### config.mk
export PLATFORM = asap7
export DESIGN_NAME = mem_stage_lsu
export DESIGN_NICKNAME = d
export VERILOG_FILES = /design/src/rtl/mem_stage_lsu_pkg.sv /design/src/rtl/mem_stage_lsu_align.sv /design/src/rtl/mem_stage_lsu.sv
export SDC_FILE = /design/constraint.sdc
export NUM_CORES = 1
export LEC_CHECK = 0
export BUFFER_PORTS_ARGS = -buffer_cell BUFx3_ASAP7_75t_R
export CAP_MARGIN = 20
export CORE_MARGIN = 2
export CORE_UTILIZATION = 25
export CORNER = BC
export DETAILED_ROUTE_END_ITERATION = 10
export GPL_TIMING_DRIVEN = 0
export PLACE_DENSITY = 0.54
export SKIP_LAST_GASP = 1
export SYNTH_ARGS = -nofsm -noshare
export SYNTH_HDL_FRONTEND = slang
export SYNTH_SLANG_ARGS = --single-unit
### constraint.sdc
# times in ps, capacitances in fF
create_clock -name clk -period 320 [get_ports clk]
set_input_delay 64 -clock clk [delete_from_list [all_inputs] [get_ports clk]]
set_output_delay 64 -clock clk [all_outputs]
set_load 3 [all_outputs]
### src/rtl/mem_stage_lsu_pkg.sv
// Shared definitions for the MEM-stage load/store unit: access-size encodings
// (funct3) and the request FSM state type.
package mem_stage_lsu_pkg;

  localparam logic [2:0] MODE_B  = 3'b000;
  localparam logic [2:0] MODE_H  = 3'b001;
  localparam logic [2:0] MODE_W  = 3'b010;
  localparam logic [2:0] MODE_BU = 3'b100;
  localparam logic [2:0] MODE_HU = 3'b101;

  typedef enum logic [1:0] {
    IDLE = 2'd0,
    BUSY = 2'd1,
    DONE = 2'd2
  } lsu_state_t;

endpackage

### src/rtl/mem_stage_lsu_align.sv
// Combinational lane logic: store shift, byte enables, load extraction and
// extension, and misalignment detection for a given byte offset and size.
module lsu_align
  import mem_stage_lsu_pkg::*;
#(
  parameter int WIDTH = 32
) (
  input  logic [1:0]       offset,
  input  logic [2:0]       mode,
  input  logic [WIDTH-1:0] store_data,
  input  logic [WIDTH-1:0] load_word,
  output logic [WIDTH-1:0] store_lanes,
  output logic [3:0]       byte_en,
  output logic [WIDTH-1:0] load_result,
  output logic             misalign
);

  logic [7:0]  lane_byte;
  logic [15:0] lane_half;

  assign lane_byte = load_word[{offset, 3'b000} +: 8];
  assign lane_half = load_word[{offset[1], 4'b0000} +: 16];

  // Unlisted funct3 codes are treated as full-word accesses.
  always_comb begin
    store_lanes = '0;
    byte_en     = 4'b0000;
    load_result = '0;
    misalign    = 1'b0;
    case (mode)
      MODE_B, MODE_BU: begin
        store_lanes = WIDTH'(store_data[7:0]) << {offset, 3'b000};
        byte_en     = 4'b0001 << offset;
        load_result = (mode == MODE_B) ? {{(WIDTH-8){lane_byte[7]}}, lane_byte}
                                       : {{(WIDTH-8){1'b0}}, lane_byte};
      end
      MODE_H, MODE_HU: begin
        misalign    = offset[0];
        store_lanes = WIDTH'(store_data[15:0]) << {offset[1], 4'b0000};
        byte_en     = 4'b0011 << {offset[1], 1'b0};
        load_result = (mode == MODE_H) ? {{(WIDTH-16){lane_half[15]}}, lane_half}
                                       : {{(WIDTH-16){1'b0}}, lane_half};
      end
      default: begin
        misalign    = (offset != 2'b00);
        store_lanes = store_data;
        byte_en     = 4'b1111;
        load_result = load_word;
      end
    endcase
  end

endmodule

### src/rtl/mem_stage_lsu.sv
// MEM-stage load/store unit: stalls the pipeline while a single registered
// memory request is outstanding, then returns the extended load result.
module mem_stage_lsu
  import mem_stage_lsu_pkg::*;
#(
  parameter int WIDTH = 32
) (
  input  logic             clk,
  input  logic             rst_n,
  input  logic [WIDTH-1:0] ALUResultM,
  input  logic [WIDTH-1:0] WriteDataM,
  input  logic             MemWriteM,
  input  logic             MemReadM,
  input  logic [2:0]       AddrModeM,
  output logic             mem_req,
  output logic             mem_we,
  output logic [WIDTH-1:0] mem_addr,
  output logic [WIDTH-1:0] mem_wdata,
  output logic [3:0]       mem_be,
  input  logic             mem_ready,
  input  logic [WIDTH-1:0] mem_rdata,
  output logic [WIDTH-1:0] ReadDataM,
  output logic             StallM,
  output logic             MisalignM
);

  lsu_state_t       state, next_state;
  logic [2:0]       mode_q;
  logic [1:0]       offset_q;
  logic             access, in_idle, issue;
  logic [1:0]       sel_offset;
  logic [2:0]       sel_mode;
  logic [WIDTH-1:0] store_lanes, load_result;
  logic [3:0]       byte_en;
  logic             misalign;

  assign access  = MemWriteM | MemReadM;
  assign in_idle = (state == IDLE);

  // Once issued, lane selection follows the captured access, not the live inputs.
  assign sel_offset = in_idle ? ALUResultM[1:0] : offset_q;
  assign sel_mode   = in_idle ? AddrModeM : mode_q;

  lsu_align #(.WIDTH(WIDTH)) u_align (
    .offset      (sel_offset),
    .mode        (sel_mode),
    .store_data  (WriteDataM),
    .load_word   (mem_rdata),
    .store_lanes (store_lanes),
    .byte_en     (byte_en),
    .load_result (load_result),
    .misalign    (misalign)
  );

  assign issue     = in_idle & access & ~misalign;
  assign mem_req   = (state == BUSY);
  assign StallM    = rst_n & (mem_req | issue);
  assign MisalignM = rst_n & in_idle & access & misalign;

  always_comb begin
    next_state = state;
    case (state)
      IDLE:    if (issue) next_state = BUSY;
      BUSY:    if (mem_ready) next_state = DONE;
      DONE:    next_state = IDLE;
      default: next_state = IDLE;
    endcase
  end

  always_ff @(posedge clk or negedge rst_n) begin
    if (!rst_n) state <= IDLE;
    else        state <= next_state;
  end

  always_ff @(posedge clk or negedge rst_n) begin
    if (!rst_n) begin
      mem_we    <= 1'b0;
      mem_addr  <= '0;
      mem_wdata <= '0;
      mem_be    <= 4'b0000;
      mode_q    <= MODE_B;
      offset_q  <= 2'b00;
      ReadDataM <= '0;
    end else begin
      if (issue) begin
        mem_we    <= MemWriteM;
        mem_addr  <= {ALUResultM[WIDTH-1:2], 2'b00};
        mem_wdata <= store_lanes;
        mem_be    <= byte_en;
        mode_q    <= AddrModeM;
        offset_q  <= ALUResultM[1:0];
      end
      if (mem_req && mem_ready && !mem_we) ReadDataM <= load_result;
    end
  end

endmodule

=== Word-level counts from Yosys, hierarchy flattened ===
Index checks and enable logic that the tools add are counted.

* Output and inout port bits: 104
* Bits in registers: 106
* Logic and storage cells: 49
* Input port bits: 104

* Shifts and indexed selects: 6
* Equality and inequality tests: 6
* Reduce and logical (&&, ||, !) cells: 9
* Multiplexer cells: 11
* Bitwise gates (word level): 9

{| class="wikitable"
|+ Operators with widths
! kind !! number
|-
| 32-bit one-hot mux with 2 select lines || 2
|-
| 32-bit two-way mux || 2
|-
| 32-bit by 6-bit variable part select with 16-bit output || 1
|-
| 32-bit by 6-bit variable part select with 8-bit output || 1
|-
| 16-bit by 5-bit left shift with 32-bit output || 1
|-
| 8-bit by 5-bit left shift with 32-bit output || 1
|-
| 4-bit one-hot mux with 2 select lines || 1
|-
| 1-bit bitwise AND || 6
|-
| 3-bit == test, second input constant || 2
|-
| 2-bit two-way mux || 3
|-
| 2-bit by 1-bit != test with 1-bit output, second input constant || 2
|-
| 2-bit one-hot mux with 2 select lines || 1
|-
| 2-bit OR reduction || 2
|-
| 1-bit by 2-bit left shift with 4-bit output, first input constant || 1
|-
| 2-bit by 2-bit left shift with 4-bit output, first input constant || 1
|-
| 3-bit by 1-bit == test with 1-bit output, second input constant || 1
|-
| 3-bit zero test || 1
|-
| 3-bit two-way mux || 1
|-
| 2-bit by 1-bit == test with 1-bit output, second input constant || 1
|-
| 1-bit logical AND || 2
|-
| 2-bit zero test || 1
|-
| 1-bit OR || 2
|-
| 1-bit one-hot mux with 2 select lines || 1
|-
| 2-bit AND reduction || 1
|-
| 3 further kinds || 3
|}

=== Longest topological paths before layout ===
* Depth in word-level cells: 9
* Gate-level depth with buffers: 9
* Gate-level depth less buffers: 5

=== By module ===
Synthesis repeated with hierarchy kept, for this count alone.

* Cells, all modules: 631
* Area total of the unflattened synthesis: 88.442 um2

{| class="wikitable"
|+ Modules (own cells, without submodules)
! module !! seq. area each (um2) !! times used !! area an instance (um2) !! cells an instance
|-
| mem_stage_lsu || 40.182 || 1 || 72.754 || 479
|-
| lsu_align || 0.000 || 1 || 15.688 || 152
|}

=== Least setup slack after synthesis ===
Ideal clock, no wire load.

* Path type: flip-flop to output port
* From: register state[0]
* To: output port StallM
* Slack: 44.6 ps
* Path buffers: 3
* Cell stages (with the launch flop): 8
* Data required time: 256.0 ps
* Data arrival time: 211.4 ps
* Cells stage by stage: DFFASRHQNx1 -> BUFx6f -> AOI21x1 -> OR4x1 -> AOI221x1 -> BUFx3 -> BUFx2 -> OA21x2

* Cells in the longest elaborated chain, start to end: 9
* Elaborated cells on any way between the ends: 17
* Classes of those cells: 4 x eq/ne; 3 x mux; 5 x bitwise; 5 x reduce/logical

{| class="wikitable"
|+ Ends and longest elaborated chain
! item !! line !! source
|-
| start: declaration || mem_stage_lsu.sv:27 || <nowiki>lsu_state_t state, next_state;</nowiki>
|-
| start signal: assignment || mem_stage_lsu.sv:72 || <nowiki>else state <= next_state;</nowiki>
|-
| 2-bit zero test || mem_stage_lsu.sv:38 || <nowiki>assign in_idle = (state == IDLE);</nowiki>
|-
| 3-bit two-way mux || mem_stage_lsu.sv:42 || <nowiki>assign sel_mode = in_idle ? AddrModeM : mode_q;</nowiki>
|-
| 3-bit == test (tied with other cells) || mem_stage_lsu_align.sv:30 || <nowiki>case (mode)</nowiki>
|-
| 2-bit OR reduction || mem_stage_lsu_align.sv:30 ||
|-
| 1-bit one-hot mux with 2 select lines || mem_stage_lsu_align.sv:30 ||
|-
| 1-bit inverter || mem_stage_lsu.sv:55 || <nowiki>assign issue = in_idle & access & ~misalign;</nowiki>
|-
| 1-bit bitwise AND || mem_stage_lsu.sv:55 ||
|-
| 1-bit OR (*) || mem_stage_lsu.sv:57 || <nowiki>assign StallM = rst_n & (mem_req | issue);</nowiki>
|-
| 1-bit bitwise AND (*) || mem_stage_lsu.sv:57 ||
|-
| end: declaration || mem_stage_lsu.sv:23 || <nowiki>output logic StallM,</nowiki>
|}

Every way passes the cells marked *; elsewhere a longest branch is shown, timed or not.

=== Worst setup path after layout ===
* From: register state[0]
* To: output port MisalignM

* Cells in the longest elaborated chain, start to end: 6
* Elaborated cells on any way between the ends: 14
* Classes of those cells: 3 x eq/ne; 3 x mux; 3 x bitwise; 5 x reduce/logical

{| class="wikitable"
|+ Ends and longest elaborated chain
! item !! line !! source
|-
| 2-bit zero test (*) || mem_stage_lsu.sv:38 ||
|-
| 3-bit two-way mux || mem_stage_lsu.sv:42 ||
|-
| 3-bit == test (tied with other cells) || mem_stage_lsu_align.sv:30 ||
|-
| 2-bit OR reduction || mem_stage_lsu_align.sv:30 ||
|-
| 1-bit one-hot mux with 2 select lines || mem_stage_lsu_align.sv:30 ||
|-
| 1-bit bitwise AND (*) || mem_stage_lsu.sv:58 || <nowiki>assign MisalignM = rst_n & in_idle & access & misalign;</nowiki>
|-
| end: declaration || mem_stage_lsu.sv:24 || <nowiki>output logic MisalignM</nowiki>
|}

Marks and branches as above.

==> impl_metrics.env <==
export IMPL_outcome="complete, no violations"
export IMPL_synth_largest_area_cell="DFFASRHQNx1_ASAP7_75t_R"
export IMPL_via_count_of_the_first_global_routing_pass=6087
export IMPL_clk_pin_slew_ps=22
export IMPL_startpoint="state[0]$_DFFE_PN0P_"
export IMPL_grt_usage_pct=6.72
export IMPL_post_route_skew_ps=4.29
export IMPL_dp_final_hpwl_um=2160
export IMPL_multi_input_area_um2=31.6
export IMPL_clock_tree_from_tritoncts="built"
export IMPL_syn_avg_cell_area_um2=0.150
export IMPL_yosys_top_cells_area="DFFASRHQNx1_ASAP7_75t_R (50%), AO21x1_ASAP7_75t_R (6.2%), INVx1_ASAP7_75t_R (6.0%)"
export IMPL_timing_hold_worst_class="input port to async pin"
export IMPL_global_route_wire_length_before_repair_um=3900
export IMPL_flip_flop_and_latch_count_after_synthesis=106
export IMPL_cell_with_the_most_instances_on_the_worst_path="BUFx3_ASAP7_75t_R"
export IMPL_power_density_cell_area_nw_per_um2=30700
export IMPL_post_layout_total_power_mw=3.34
export IMPL_layout_cells_non_filler=995
export IMPL_io_pins=208
export IMPL_grt_setup_unrepaired="yes"
export IMPL_headroom_to_the_max_slew_limit_pct=72.3
export IMPL_upper_clock_frequency_limit_ghz=3.23
export IMPL_syn2layout_area_growth_pct=35.8
export IMPL_report_final_setup_viol=0
export IMPL_chipHeight_um=21.9
export IMPL_tightestPinTransition_ps=88.5
export IMPL_insertedDiodeCount=0
export IMPL_fin_tns_setup_ps=0
export IMPL_synth_area_um2=80.2
export IMPL_power_share_combinational_pct=63.7
export IMPL_finalWeightedCongestion=0.563
export IMPL_clock_insertion_delay_at_the_later_pin_of_the_skew_report_ps=51
export IMPL_drc=0
export IMPL_reg2reg_from="state[0]$_DFFE_PN0P_"
export IMPL_synthDominantCellAreaShare_pct=50.1
export IMPL_p_clk_share_pct=7.7
export IMPL_root_buffer="BUFx4_ASAP7_75t_R"
export IMPL_hold_violations=0
export IMPL_maxCapViolCount=0
export IMPL_intPower_mw=1.99
export IMPL_power_switching_mw=1.35
export IMPL_worst_slack_ps=10.3
export IMPL_start_util_pct=25.7
export IMPL_finalCriticalPeriod_ps=310
export IMPL_core_rowCount=65
export IMPL_cell_total_after_placement=979
export IMPL_fp_dieArea_um2=480
export IMPL_port_buffer_count=205
export IMPL_synth_cells=536
export IMPL_synth_yosys_seq_area_share_pct=50.1
export IMPL_vdd_ir_drop_worst_uv=4880
export IMPL_dr_first_iter_drc_count=182
export IMPL_drt_wl_total_um=2700
export IMPL_criticalPathCategory="flip-flop to output port"
export IMPL_cts_sinks=106
export IMPL_cpPeakStageDelay_ps=50
export IMPL_cts_max_level=3
export IMPL_asyncSetResetFlopFracSynth_pct=100
export IMPL_net_switching_fraction_of_the_power_pct=40.5
export IMPL_pre_cts_ws_ps=10.9
export IMPL_cts_hold_buf=0
export IMPL_postSynth_topFlopCell="DFFASRHQNx1_ASAP7_75t_R"
export IMPL_worst_path_max_fanout=10
export IMPL_seq_power_share_pct=28.7
export IMPL_static_leakage_power_nw=53.4
export IMPL_die_width_um=21.9
export IMPL_register_area_um2=40.2
export IMPL_worst_setup_path_end_kind="output port"
export IMPL_cp_data_arrival_time_ps=246
export IMPL_core_area_um2=313
export IMPL_cts_made_buffers=9
export IMPL_synthesis_yosys_warnings=1
export IMPL_fin_crit_sh_pct=96.8
export IMPL_cts_max_path_buffers=2
export IMPL_wl_per_cell_um=2.72
export IMPL_drt_pass1_iter_count=4
export IMPL_worst_ep_required_time_ps=256
export IMPL_timing_critical_path_from_type="flip-flop"
export IMPL_vias=6642
export IMPL_route_antenna_remaining_nets=0
export IMPL_routed_via_density=6.68
export IMPL_worst_path_max_delay_cell="DFFASRHQNx1_ASAP7_75t_R"
export IMPL_worstPathCellList="BUFx6f > NAND2x2 > OAI21x1 > BUFx3 > AO22x1 > AND3x1 > BUFx3"
export IMPL_slew_viol_final=0
export IMPL_finish_net_count=966
export IMPL_layout_drive_gt1_share_pct=43.6
export IMPL_n_fill_cell=1556
export IMPL_grt_overflow=0
export IMPL_timing_hold_ws_ps=12.5
export IMPL_post_synth_num_cell_types=36
export IMPL_grt_max_degree=47
-- layout by cell type, fill, tap and decap left out, types with 15 or more instances in the layout --
master                   instances
DFFASRHQNx1_ASAP7_75t_R        106
BUFx3_ASAP7_75t_R              213
AO221x1_ASAP7_75t_R             25
OA21x2_ASAP7_75t_R              33
BUFx2_ASAP7_75t_R               24
AO21x1_ASAP7_75t_R              57
AOI22x1_ASAP7_75t_R             15
AND3x1_ASAP7_75t_R              25
AO222x2_ASAP7_75t_R             24
TIEHIx1_ASAP7_75t_R            106
INVx1_ASAP7_75t_R              110
AND2x2_ASAP7_75t_R              39
-- stage by stage --
stage          util [%]  area, um^2
2_1_floorplan         -        84.9
3_3_place_gp       34.1         107
3_5_place_dp       34.3         107
4_1_cts            34.8         109
5_1_grt            34.8         109
6_report           34.8         109
-- power groups by stage --
stage               Combinational [mW]  Sequential, mW  Clock (mW)
global route                      2.23           0.971       0.277
CTS                               2.15           0.959       0.264
detailed placement                2.13           0.978           0
global placement                  2.12           0.978           0
finish                            2.13           0.958       0.256
floorplan                         1.51           0.966           0
-- worst max-delay path: cells and delay by family (launching register included) --
kind / cells / cell delay, ps
AOI/OAI and AO/OA: 2 / 47
buffers and inverters: 3 / 62
DFF: 1 / 50
and+or+nand+nor: 2 / 34
-- cell usage after synthesis (3+ instances only) --
master	number
BUFx6f_ASAP7_75t_R	6
DFFASRHQNx1_ASAP7_75t_R	106
AND2x2_ASAP7_75t_R	39
OR4x1_ASAP7_75t_R	4
NAND2x1_ASAP7_75t_R	9
OR3x1_ASAP7_75t_R	6
INVx1_ASAP7_75t_R	110
OA21x2_ASAP7_75t_R	33
AO222x2_ASAP7_75t_R	24
AO221x1_ASAP7_75t_R	25
AND4x1_ASAP7_75t_R	9
AND3x1_ASAP7_75t_R	25
BUFx3_ASAP7_75t_R	6
AOI22x1_ASAP7_75t_R	15
AOI21x1_ASAP7_75t_R	3
BUFx4f_ASAP7_75t_R	3
BUFx2_ASAP7_75t_R	22
OAI21x1_ASAP7_75t_R	4
OA22x2_ASAP7_75t_R	9
AO21x1_ASAP7_75t_R	57
-- cell families after synthesis --
kind of cell	synth area share, %
simple gates	12.1
compound gates	27.2
other cells	0.109
flops	50.1
buf+inv	10.5
-- sequential cells by signal, summed over array words and instances (netlist names) --
signal     count
mem_addr      30
mem_we         1
mem_wdata     32
mode_q         3
mem_be         4
state          2
ReadDataM     32
offset_q       2
-- routing by layer --
metal	global-route usage [%]	wire length (um)	vias to the layer above	share of wire [%]
M7	0	0	-	0
M6	0	0	0	0
M5	4.68	304	4	11
M4	3.17	262	185	9.7
M3	11.6	1130	427	42
M2	14.0	1000	3630	37
M1	-	-	2396	-
-- final timing paths --
path | end | slack [ps] | depth (start not counted)
worst min register to register | ReadDataM[10]$_DFFE_PN0P_ | 38 | 1
worst max-delay path | MisalignM | 10 | 7
max in group asynchronous | mem_wdata[1]$_DFFE_PN0P_ | 241 | 2
worst max register to register | mem_addr[11]$_DFFE_PN0P_ | 64 | 9
worst min-delay path | ReadDataM[18]$_DFFE_PN0P_ | 13 | 1
min in group clk | ReadDataM[15]$_DFFE_PN0P_ | 27 | 3
-- area by class of cell --
class                   count  area share, %
plain buffers              37           3.32
tie cells                 108           4.34
flip-flops and latches    106           36.9
multi-input cells         280           29.0
inverters                 110           4.42
clock buffers              14           1.27
repair buffers            210           17.3
well taps                 130           3.48
-- repair_timing --
action / 4_1_cts / 5_1_grt
gates resized for setup: 3 / 1
pin swaps: 0 / 2
gates cloned: 0 / 0
setup endpoints to repair: 2 / 2
setup buffers: 2 / 1
(Power assumes the default switching activity.)
